$ cat src/rtl/breg_pkg.sv
// Shared definitions for the R-type register-bank sequencer: opcode/funct
// codes, FSM state encoding and instruction field extraction helpers.
package breg_pkg;

    localparam int DW_DEFAULT   = 32;
    localparam int AWID_DEFAULT = 5;

    localparam logic [5:0] OP_RTYPE = 6'h00;

    localparam logic [5:0] F_ADD = 6'h20;
    localparam logic [5:0] F_SUB = 6'h22;
    localparam logic [5:0] F_AND = 6'h24;
    localparam logic [5:0] F_OR  = 6'h25;
    localparam logic [5:0] F_NOR = 6'h27;
    localparam logic [5:0] F_SLT = 6'h2A;

    typedef enum logic [1:0] {
        IDLE = 2'd0,
        READ = 2'd1,
        EXEC = 2'd2,
        WB   = 2'd3
    } state_t;

    function automatic logic [5:0] f_op(input logic [31:0] w);
        return w[31:26];
    endfunction

    function automatic logic [4:0] f_rs(input logic [31:0] w);
        return w[25:21];
    endfunction

    function automatic logic [4:0] f_rt(input logic [31:0] w);
        return w[20:16];
    endfunction

    function automatic logic [4:0] f_rd(input logic [31:0] w);
        return w[15:11];
    endfunction

    function automatic logic [5:0] f_funct(input logic [31:0] w);
        return w[5:0];
    endfunction

endpackage

$ cat src/rtl/breg_alu.sv
// Combinational R-type ALU. Arithmetic wraps modulo 2^DW; any funct outside
// the supported set reports legal=0 with a zero result.
module breg_alu
    import breg_pkg::*;
#(
    parameter int DW = 32
) (
    input  logic [DW-1:0] a,
    input  logic [DW-1:0] b,
    input  logic [5:0]    funct,
    output logic [DW-1:0] y,
    output logic          legal
);

    // Decode funct and compute the operation result.
    always_comb begin
        y     = {DW{1'b0}};
        legal = 1'b0;
        case (funct)
            F_ADD: begin
                y     = a + b;
                legal = 1'b1;
            end
            F_SUB: begin
                y     = a - b;
                legal = 1'b1;
            end
            F_AND: begin
                y     = a & b;
                legal = 1'b1;
            end
            F_OR: begin
                y     = a | b;
                legal = 1'b1;
            end
            F_NOR: begin
                y     = ~(a | b);
                legal = 1'b1;
            end
            F_SLT: begin
                y     = {{(DW-1){1'b0}}, ($signed(a) < $signed(b))};
                legal = 1'b1;
            end
            default: begin
                y     = {DW{1'b0}};
                legal = 1'b0;
            end
        endcase
    end

endmodule

$ cat src/rtl/breg_rtype_sequencer.sv
// Sequencer that takes one R-type instruction per handshake, reads rs/rt from
// the register bank, executes funct and writes the result back to rd.
// IDLE -> READ -> EXEC -> WB, one cycle each; all outputs are registered.
module breg_rtype_sequencer
    import breg_pkg::*;
#(
    parameter int DW   = 32,
    parameter int AWID = 5
) (
    input  logic            clk,
    input  logic            rst,
    input  logic            in_valid,
    output logic            in_ready,
    input  logic [31:0]     instr,
    output logic [AWID-1:0] RA1,
    output logic [AWID-1:0] RA2,
    input  logic [DW-1:0]   DR1,
    input  logic [DW-1:0]   DR2,
    output logic [AWID-1:0] AW,
    output logic [DW-1:0]   Di,
    output logic            RegWrite,
    output logic            done,
    output logic            err,
    output logic [DW-1:0]   result
);

    state_t          state_r;
    state_t          state_next_s;
    logic [31:0]     instr_r;
    logic [DW-1:0]   opa_r;
    logic [DW-1:0]   opb_r;
    logic [DW-1:0]   result_r;
    logic [AWID-1:0] ra1_r;
    logic [AWID-1:0] ra2_r;
    logic [AWID-1:0] aw_r;
    logic            in_ready_r;
    logic            regwrite_r;
    logic            done_r;
    logic            err_r;

    logic            accept_s;
    logic [DW-1:0]   alu_y_s;
    logic            alu_legal_s;
    logic            legal_s;
    logic            rd_nonzero_s;
    logic            shamt_unused_s;

    assign accept_s       = (state_r == IDLE) && in_valid && in_ready_r;
    assign legal_s        = alu_legal_s && (f_op(instr_r) == OP_RTYPE);
    assign rd_nonzero_s   = (f_rd(instr_r) != 5'd0);
    // The shamt field has no meaning for the supported operations.
    assign shamt_unused_s = ^instr_r[10:6];

    breg_alu #(
        .DW (DW)
    ) u_alu (
        .a     (opa_r),
        .b     (opb_r),
        .funct (f_funct(instr_r)),
        .y     (alu_y_s),
        .legal (alu_legal_s)
    );

    // State register.
    always_ff @(posedge clk) begin
        if (rst) begin
            state_r <= IDLE;
        end else begin
            state_r <= state_next_s;
        end
    end

    // Next-state logic: wait for a handshake, then walk the fixed pipeline.
    always_comb begin
        state_next_s = state_r;
        case (state_r)
            IDLE: begin
                if (accept_s) begin
                    state_next_s = READ;
                end else begin
                    state_next_s = IDLE;
                end
            end
            READ:    state_next_s = EXEC;
            EXEC:    state_next_s = WB;
            WB:      state_next_s = IDLE;
            default: state_next_s = IDLE;
        endcase
    end

    // Instruction/operand capture, execution and registered port drive.
    // Strobes are loaded on the edge entering WB so they are high in WB only.
    always_ff @(posedge clk) begin
        if (rst) begin
            instr_r    <= 32'd0;
            opa_r      <= {DW{1'b0}};
            opb_r      <= {DW{1'b0}};
            result_r   <= {DW{1'b0}};
            ra1_r      <= {AWID{1'b0}};
            ra2_r      <= {AWID{1'b0}};
            aw_r       <= {AWID{1'b0}};
            in_ready_r <= 1'b1;
            regwrite_r <= 1'b0;
            done_r     <= 1'b0;
            err_r      <= 1'b0;
        end else begin
            in_ready_r <= (state_next_s == IDLE);
            regwrite_r <= 1'b0;
            done_r     <= 1'b0;
            err_r      <= 1'b0;
            case (state_r)
                IDLE: begin
                    if (accept_s) begin
                        instr_r <= instr;
                        ra1_r   <= AWID'(f_rs(instr));
                        ra2_r   <= AWID'(f_rt(instr));
                    end
                end
                READ: begin
                    opa_r <= DR1;
                    opb_r <= DR2;
                end
                EXEC: begin
                    if (legal_s) begin
                        result_r <= alu_y_s;
                    end
                    aw_r       <= AWID'(f_rd(instr_r));
                    done_r     <= 1'b1;
                    err_r      <= ~legal_s;
                    regwrite_r <= legal_s && rd_nonzero_s;
                end
                WB: begin
                    done_r <= 1'b0;
                end
                default: begin
                    done_r <= 1'b0;
                end
            endcase
        end
    end

    assign in_ready = in_ready_r;
    assign RA1      = ra1_r;
    assign RA2      = ra2_r;
    assign AW       = aw_r;
    assign Di       = result_r;
    assign result   = result_r;
    assign RegWrite = regwrite_r;
    assign done     = done_r;
    assign err      = err_r;

endmodule

$ cat config.mk
export PLATFORM = ihp-sg13g2
export DESIGN_NAME = breg_rtype_sequencer
export DESIGN_NICKNAME = d
export VERILOG_FILES = /design/src/rtl/breg_pkg.sv /design/src/rtl/breg_alu.sv /design/src/rtl/breg_rtype_sequencer.sv
export SDC_FILE = /design/constraint.sdc
export NUM_CORES = 1
export LEC_CHECK = 0
export BUFFER_PORTS_ARGS = -buffer_cell sg13g2_buf_2
export CORE_ASPECT_RATIO = 1.1
export CORE_UTILIZATION = 55
export CTS_CLUSTER_SIZE = 6
export DETAILED_ROUTE_END_ITERATION = 8
export PLACE_DENSITY = 0.78
export SYNTH_ARGS = -nofsm -noshare
export SYNTH_HDL_FRONTEND = slang
export SYNTH_SLANG_ARGS = --single-unit
$ cat constraint.sdc
create_clock -name clk -period 3.2 [get_ports clk]
set_input_delay 0.64 -clock clk [delete_from_list [all_inputs] [get_ports clk]]
set_output_delay 0.64 -clock clk [all_outputs]
set_load 0.01 [all_outputs]
Yosys cells after proc, flatten, opt, wreduce, memory -nomap -nowiden
Cells that the tools add are included.
{"block": "totals", "ff_bits": 149, "latch_bits": 0, "ram_bits": 0, "romBits": 0, "in_bits": 99, "out_inout_bits": 83, "wordCells": 46, "n_memories": 0}
{"block": "op_classes", "add_sub_neg": 2, "n_mul": 0, "n_div": 0, "n_lt_le_gt_ge": 1, "eq_ne": 9, "shifts": 0, "n_mux": 5, "bitwise_logic": 5, "reduce_logical": 12}
{"operator": "case mux 32 bit (6 select lines)", "count": 1}
{"operator": "equality test 6 bit, second input constant", "count": 6}
{"operator": "adder 32 bit", "count": 1}
{"operator": "bitwise AND 32 bit", "count": 1}
{"operator": "less-than comparator 32 bit", "count": 1}
{"operator": "NOT 32 bit", "count": 1}
{"operator": "bitwise OR 32 bit", "count": 1}
{"operator": "subtractor 32 bit", "count": 1}
{"operator": "case mux 2 bit (4 select lines)", "count": 1}
{"operator": "zero test 6 bit", "count": 1}
{"operator": "OR reduction 6 bit", "count": 1}
{"operator": "nonzero test 5 bit", "count": 1}
{"operator": "equality test 2 bit, second input constant", "count": 2}
{"operator": "logical AND 1 bit", "count": 4}
{"operator": "zero test 2 bit", "count": 2}
{"operator": "AND reduction 2 bit", "count": 2}
{"operator": "two-way mux 1 bit", "count": 3}
{"operator": "equality test 2 x 1 -> 1 bit, second input constant", "count": 1}
{"operator": "NOT 1 bit", "count": 2}
{"operator": "OR reduction 2 bit", "count": 1}

Depth between registers and ports, before layout
Gate-level depths: netlist of the first run.
{"block": "logic_depth", "ltp_word": 6, "mapped_depth": 17, "depth_no_buf": 14}

Hierarchy
From an unflattened synthesis of the first run, not the netlist that was laid out.
{"block": "hier_totals", "hier_cells": 1439, "hier_area_um2": 18856.7}
{"mod": "breg_rtype_sequencer", "n_inst": 1, "cells_per_inst": 635, "area_per_inst_um2": 11173.1, "seq_area_each_um2": 6564.5}
{"mod": "breg_alu", "n_inst": 1, "cells_per_inst": 804, "area_per_inst_um2": 7683.6, "seq_area_each_um2": 0.0}

Least setup slack after synthesis of the first run
Ideal clock, no wire load.
{"block": "synth_timing", "path_type": "register -> register", "from": "register opb_r[1]", "to": "register result_r[26], in the netlist Di[26]", "setup_ns": 0.122, "t_arrival_ns": 2.126, "required_ns": 3.078, "path_slack_ns": 0.952, "stages_incl_launch_ff": 17, "path_buffers": 2, "synth_period_minus_slack_ns": 2.248, "path_cell_list": "dfrbpq_1 > buf_16 > nand2b_2 > a221oi_1 > or3_1 > buf_8 > a21oi_2 > or4_2 > a22oi_1 > a221oi_1 > o21ai_1 > nand3_1 > a21oi_2 > a221oi_1 > mux2_1 > xnor2_1 > a21oi_2"}
{"block": "synth_between", "elab_chain_len": 2, "word_cells_on_any_way": 3, "classes_between": "add/sub (2); mux (1)"}
{"element": "start, declared", "line": "breg_rtype_sequencer.sv:31", "source": "logic [DW-1:0] opb_r;"}
{"element": "start signal, assigned", "line": "breg_rtype_sequencer.sv:97", "source": "opb_r <= {DW{1'b0}};"}
{"element": "subtractor 32 bit / adder 32 bit (equally long branches)", "line": "breg_alu.sv:25, breg_alu.sv:21"}
{"element": "case mux 32 bit (6 select lines) *", "line": "breg_alu.sv:19", "source": "case (funct)"}
{"element": "end signal, assigned", "line": "breg_rtype_sequencer.sv:98", "source": "result_r <= {DW{1'b0}};"}
{"element": "end signal, assigned", "line": "breg_rtype_sequencer.sv:125", "source": "result_r <= alu_y_s;"}
{"element": "end, declared", "line": "breg_rtype_sequencer.sv:32", "source": "logic [DW-1:0] result_r;"}
Every way passes the cells marked *; elsewhere a longest branch is shown, timed or not.
A chain may end at the register's enable or synchronous reset.

Final worst setup path of the first run
{"block": "layout_timing", "from": "register opa_r[0]", "to": "register result_r[31], in the netlist Di[31]"}
{"block": "layout_between", "elab_chain_len": 2, "word_cells_on_any_way": 3, "classes_between": "add/sub (2); mux (1)"}
{"element": "start, declared", "line": "breg_rtype_sequencer.sv:30", "source": "logic [DW-1:0] opa_r;"}
{"element": "start signal, assigned", "line": "breg_rtype_sequencer.sv:96", "source": "opa_r <= {DW{1'b0}};"}
{"element": "subtractor 32 bit / adder 32 bit (equally long branches)", "line": "breg_alu.sv:25, breg_alu.sv:21"}
{"element": "case mux 32 bit (6 select lines) *", "line": "breg_alu.sv:19"}
Marks and branches as above.

==> results of run 1 <==
cell type report:
class / count / area (µm²) / area share (%)
Clock buffer: 49 / 1504 / 6.805
Timing Repair Buffer: 291 / 2442 / 11.05
Sequential cell: 134 / 6565 / 29.70
Clock inverter: 6 / 32.66 / 0.1477
Inverter: 45 / 254.0 / 1.149
Tie cell: 134 / 972.5 / 4.400
Multi-Input combinational cell: 1094 / 10330 / 46.75
cell families (layout without fill, tap and decap cells):
logic type | count (synthesis) | after routing | synth area share [%]
and+or+nand+nor | 604 | 604 | 26.16
AOI/OAI and AO/OA | 410 | 410 | 21.97
other | 1 | 134 | 0.03836
xor gates and xnor gates | 62 | 62 | 4.756
DFF | 134 | 134 | 34.69
buffers and inverters | 220 | 391 | 10.65
muxes | 18 | 18 | 1.736
worst min-delay path by stage:
stage,end,cells past startpoint,slack [ns]
2_1_floorplan,instr_r[16]$_SDFFE_PP0P_,2,0.28
3_3_place_gp,AW[4]$_SDFFE_PP0P_,2,0.29
3_5_place_dp,instr_r[4]$_SDFFE_PP0P_,2,0.29
4_1_cts,instr_r[4]$_SDFFE_PP0P_,2,0.30
5_1_grt,instr_r[4]$_SDFFE_PP0P_,2,0.31
6_report,instr_r[4]$_SDFFE_PP0P_,2,0.30
stage by stage:
stage	instance area, µm²	setup slack [ns]	power, µW	std cells
6_report	22100	0.2688	5808	1753
5_1_grt	22100	0.02700	6058	1753
4_1_cts	22100	0.3360	5808	1753
3_5_place_dp	20570	0.3715	3671	1698
3_3_place_gp	20570	0.4899	3634	1698
2_1_floorplan	19890	0.9518	3443	1582
report_power, final:
group | internal, µW | switching, µW | total (µW)
logic | 456 | 697 | 1150
clock network | 1490 | 641 | 2130
registers | 2440 | 91.2 | 2530
total | 4380 | 1430 | 5810
cell usage in the layout, fill, tap and decap left out, drive strengths merged:
master / count
tiehi: 134
nand3: 39
or3: 2
a221oi: 45
nand2: 287
nor2b: 35
o21ai: 116
dfrbpq: 134
nand2b: 27
and3: 4
and4: 4
or2: 11
mux2: 18
buf: 340
a21oi: 202
a21o: 35
inv: 51
or4: 2
nor3: 31
and2: 18
nor2: 116
nand4: 11
nor4: 15
xor2: 21
a22oi: 12
xnor2: 41
nand3b: 2
registers in the layout, summed over array words and instances, names as in the netlist:
signal	count
opa_r	32
err	1
state_r	2
done	1
AW	5
RegWrite	1
instr_r	27
Di	32
opb_r	32
in_ready	1
cells in the mapped netlist (all sizes together), types with 31 or more instances:
master,instances,area share (%)
dfrbpq,134,35
nor3,31,1.6
o21ai,116,5.6
nand3,39,1.9
nand2,287,11
a21o,35,2.3
xnor2,41,3.1
inv,45,1.3
nor2,116,4.5
a221oi,45,3.5
nor2b,35,1.7
a21oi,202,9.9
buf,175,9.3
layer usage:
metal	track usage (%)	wire (µm)
Metal5	0	72
Metal4	0.05543	2290
Metal3	17.15	17730
Metal2	31.89	23320
worst max-delay path, cell delays in order, from the launching register on:
cell      delay (ns)
dfrbpq_1        0.26
a22oi_1         0.14
o21ai_1         0.17
and2_1          0.18
a221oi_1        0.22
nor4_1          0.28
nor2_1          0.07
and2_1          0.11
a221oi_1        0.37
nor4_1          0.12
nor3_1          0.34
a21oi_1         0.15
nor2_1          0.13
mux2_1          0.20
a21oi_1         0.06
==> impl_results.md, run 1 <==
- Worst setup EP type: register
- Worst reg2reg startpoint: opa_r[0]$_SDFFE_PP0P_
- Hold_sp: instr_r[4]$_SDFFE_PP0P_
- Global-route wire length before repair: 67.82 mm
- Gpl congestion: around 0.54
- Hold Path Class: register to register
- MaxCap Viol Count: 0
- YS warnings: 1
- Post-DP HPWL: 33.95 mm
- Total negative slack: 0 ns
- RSZ-0062 raised after global routing: no
- R2R depth: 14
- DRC errors left: 0
- Root Driver: buf_8
- Core ar.: around 34,000 µm²
- Clock Latency Late Sink: 0.38 ns
- IO Count: 182
- Flop2flop setup slack: 0.27 ns
- Mapped Area: 18,920 µm²
- Tmin final: roughly 2.9 ns
- Gate Count Post-Synth: 1,449
- Hold buffer count at CTS: 0
- Reg clk slew, reported paths: roughly 0.030 ns
- Critical setup path kind: register to register
- WL/cell: 24.76 µm
- Vias in the first global route: between 10,000 and 15,000
- Fmax: 341.2 MHz
- Initial DRC Count: 775
- Actual slew at the worst max-slew pin: 0.5914 ns
- Post-layout util: 65.09%
- Die area: 48,630 µm²
- Critical path data arrival time: 3.18 ns
- Synth cell types: 43
- Num CTS Buffers: 49
- Max-slew violations: 0
- Sequential share of the synthesized area: 34.69%
- DR pass1 iterations: 5
- Well Taps: 0
- CP required: ~3.5 ns
- Setup Fix Bufs, Post-CTS: 0
- Status: complete, but fails checks
- Die X: 211.9 µm
- Synthesis-to-finish area growth: 16.82%
- Largest net degree at the start of global routing: 17
- Post-cts resize count: 0
- Clock sink count: 134
- Fillers: 1,818
- Share of layout cells above drive strength 1: about 15%
- FF-to-FF End: Di[31]$_SDFFE_PP0P_
- CTS max path bufs: 3
- Antenna Nets Post-Route: 0
- Lkg Pwr: roughly 0.85 µW
- Htree depth: 5
- Max_slew headroom: 76.41%
- Cell Rows: a little over 50
- Max-fanout violation count: 1
- ANT cells: 0
- Setup Skew: 0.01177 ns
- Top_reg_cell synth: dfrbpq_1
- Synthesized flop and latch total: 134
- WL final: 43.41 mm
- Critical path startpoint category: register
- VDD IR-drop max: approximately 5.4 mV
- Worst hold slack: 0.2952 ns
- Die Ht: around 230 µm
- Critical Path Start: opa_r[0]$_SDFFE_PP0P_
- GRT overflow: 0
- Final setup vio count: 0
- Vias per inst: approximately 6
- Violated checks: max-fanout violations
- Vias: 10,620
- CTS tree: built
- Number of port buffers: 176
- CP endpoint: Di[31]$_SDFFE_PP0P_
- Hold Fails Final Rpt: 0
- Cell Pwr Density: approximately 260 nW/µm²
- Layout Nets: 1,848
- Fin crit share: 91.60%
- Synth Area per Inst: 13.06 µm²
- Total track usage: 11.84%
- Initial Util: 55.72%
- CP max FO: 8
- Initial antenna violation count: 0
Note: power is estimated with default switching activity, not from simulation.
==> run 2: changes to the inputs <==
--- a/config.mk
+++ b/config.mk
@@ -7,10 +7,11 @@
 export LEC_CHECK = 0
 export BUFFER_PORTS_ARGS = -buffer_cell sg13g2_buf_2
 export CORE_ASPECT_RATIO = 1.1
-export CORE_UTILIZATION = 55
+export CORE_UTILIZATION = 45
 export CTS_CLUSTER_SIZE = 6
 export DETAILED_ROUTE_END_ITERATION = 8
-export PLACE_DENSITY = 0.78
+export PLACE_DENSITY = 0.66
 export SYNTH_ARGS = -nofsm -noshare
 export SYNTH_HDL_FRONTEND = slang
+export SYNTH_HIERARCHICAL = 1
 export SYNTH_SLANG_ARGS = --single-unit
==> impl_results.md, run 2 <==
- Number of port buffers: 176
- Total track usage: a little under a tenth
- CTS max path bufs: 3
- VDD IR-drop max: between 15 and 20 mV
- Lkg Pwr: 1.287 µW
- Post-DP HPWL: 31.95 mm
- YS warnings: 4
- Vias: 10,250
- Num CTS Buffers: 49
- Antenna Nets Post-Route: 0
- Most frequent cell after synthesis: nand2_1
- Top cell type's share of synthesized area: 34.81%
- Synth Area per Inst: 13.10 µm²
- Design Area, Final: 22,240 µm²
- DR pass1 iterations: 5
- CP max FO: 6
- Status: complete, but fails checks
- Fin crit share: between 90% and 100%
- Post-layout util: between 50% and 60%
- Vias per inst: 5.759
- Sequential share of power: 43.9%
- Die area: 57,470 µm²
- Synthesis-to-finish area growth: 17.92%
- Placed inst area: 20,560 µm²
- Htree depth: 5
- ANT cells: 0
- Reg clk slew, reported paths: 0.02 ns
- Dominant cell type by area after synthesis: dfrbpq_1
- Cell Pwr Density: approximately 260 nW/µm²
- CP top delay family: compound AO/OA/AOI/OAI gates
- Hold path cells: 2
- Final setup vio count: 0
- Max-slew violations: 0
- Max-fanout violation count: 1
- Fmax: 330.1 MHz
- Critical setup path kind: register to register
- Critical path data arrival time: 3.28 ns
- CP dominant cell by count: a221oi_1
- Core ar.: between 40,000 and 50,000 µm²
- Global-route layer with the greatest usage: Metal2
- Metal4 Resource Use GR: 0.2252%
- R2R depth: 21
- Hold Path Class: register to register
- Top_reg_cell synth: dfrbpq_1
- Layout Nets: 1,874
- Sw Ratio: between 20% and 30%
- WL Metal3: 19.12 mm
- Clock Latency Late Sink: about 0.37 ns
- Slowest stage cell, crit path: dfrbpq_1
- Initial DRC Count: 514
- Mapped Area: 18,860 µm²
- Tmin final: 3.029 ns
- Metal4 Wirelength: 1.369 mm
- P_int: 4354 µW
- P_sw: 1383 µW
- CP required: 3.45 ns
- Largest net degree at the start of global routing: 17
- Worst setup EP type: register
- Max_slew headroom: 73.76%
- Hold buffer count at CTS: 0
- Share of layout cells above drive strength 1: 14.45%
- Setup Skew: 0.01548 ns
- Combinational fraction of design power: 19.3%
- Critical path startpoint category: register
- Actual slew at the worst max-slew pin: 0.6580 ns
- Well Taps: 0
- Most common cell after layout, fill and taps aside: nand2_1
- CP Buf/Inv Count: 3
- Root Driver: buf_8
- IO Count: 182
- Vias in the first global route: 10,320
- WL Metal2: 19.79 mm
- Sequential share of the synthesized area: 34.81%
- Top post-synthesis cells by count: 238 x nand2_1, 187 x a21oi_1, 172 x o21ai_1, 134 x dfrbpq_1, 124 x buf_1
- Stages on worst setup path: 21
- Die X: 230.2 µm
- WL/cell: 22.64 µm
- Violated checks: max-fanout violations
- WL final: 40.28 mm
- Worst path cell trace: nand2b_1, a221oi_1, nor4_1, a221oi_1, buf_2, nand4_1, a221oi_1, or2_2, a221oi_1, buf_2, nor3_2, o21ai_1, a221oi_1, buf_2, o21ai_1, nand4_1, and2_2, a21oi_1, o21ai_1, nor2b_1, mux2_1
- CTS tree: built
- Hold Fails Final Rpt: 0
- Metal2 Resource Use GR: 20.82%
- Global-route wire length before repair: 62.84 mm
- Clock power share: 36.8%
- Worst hold slack: about 0.3 ns
- Synth cell types: 40
- Cell Rows: 56
- Slowest cell delay on critical path: 0.22 ns
- Gpl congestion: 0.5210
- MaxCap Viol Count: 0
- Routing usage on Metal3: 15.66%
- Initial Util: 45.71%
- GRT overflow: 0
- DRC errors left: 0
- Die Ht: 249.7 µm
- Initial antenna violation count: 0
- Gate Count Post-Synth: 1,439
- Synthesized flop and latch total: 134
- Clock sink count: 134
- Most frequent cells in the layout: 238 x nand2_1, 187 x a21oi_1, 185 x buf_2, 172 x o21ai_1, 145 x buf_1
- Synth area leaders: dfrbpq_1 35%, nand2_1 9.2%, a21oi_1 9.0%
run 2: final cells by class:
type	instances	area, µm²
clock buffers	49	1504
multi-input cells	1088	10210
clock inverters	6	32.66
fillers	2468	19020
repair buffers	330	2731
flip-flops and latches	134	6570
tie cells	134	972.5
inverters	38	212.3
run 2: worst paths after layout:
kind,end,slack (ns),from
worst min register to register,opb_r[29]$_SDFFE_PP0P_,0.30,opb_r[29]$_SDFFE_PP0P_
worst min-delay path,opb_r[29]$_SDFFE_PP0P_,0.30,opb_r[29]$_SDFFE_PP0P_
worst max-delay path,Di[31]$_SDFFE_PP0P_,0.17,opb_r[5]$_SDFFE_PP0P_
worst max register to register,Di[31]$_SDFFE_PP0P_,0.17,opb_r[5]$_SDFFE_PP0P_
run 2: per-stage QoR:
stage,std cells,setup WS [ns],setup TNS (ns),power [µW]
2_1_floorplan,1572,0.2914,0,3405
3_3_place_gp,1710,0.1812,0,3571
3_5_place_dp,1710,0.1436,0,3593
4_1_cts,1765,0.1326,0,5725
5_1_grt,1779,-0.03807,-0.04407,5994
6_report,1779,0.1708,0,5739
run 2: power groups by stage:
stage | clock network (µW) | logic (µW) | registers (µW)
2_1_floorplan | 0 | 919 | 2490
3_3_place_gp | 0 | 1040 | 2530
3_5_place_dp | 0 | 1060 | 2530
4_1_cts | 2140 | 1070 | 2520
5_1_grt | 2230 | 1230 | 2530
6_report | 2110 | 1110 | 2520
run 2: cell families (layout without fill, tap and decap cells):
kind of cell | count (synthesis) | in the layout | synth area share, %
simple gates | 608 | 608 | 27.14
compound gates | 399 | 399 | 20.06
buf+inv | 216 | 423 | 11.06
flops | 134 | 134 | 34.81
xor+xnor | 47 | 47 | 3.618
mux | 34 | 34 | 3.271
other cells | 1 | 134 | 0.03849
run 2: worst register-to-register path: stages (launching register included):
cell and delay (ns):
dfrbpq_1 0.22, nand2b_1 0.12, a221oi_1 0.21, nor4_1 0.08
a221oi_1 0.15, buf_2 0.13, nand4_1 0.15, a221oi_1 0.17
or2_2 0.17, a221oi_1 0.10, buf_2 0.12, nor3_2 0.13
o21ai_1 0.11, a221oi_1 0.19, buf_2 0.14, o21ai_1 0.06
nand4_1 0.07, and2_2 0.14, a21oi_1 0.07, o21ai_1 0.17
nor2b_1 0.14, mux2_1 0.10
run 2: per-layer routing:
metal | share of wire (%) | vias to the layer above
Metal1 | - | 5443
Metal5 | 0 | -
Metal2 | 49 | 4564
Metal3 | 47 | 239
Metal4 | 3.4 | 0
run 2: timing repair:
action                     in CTS  in global routing
setup buffers                   0                 14
gates resized for setup         0                  8
setup endpoints to repair       0                  5
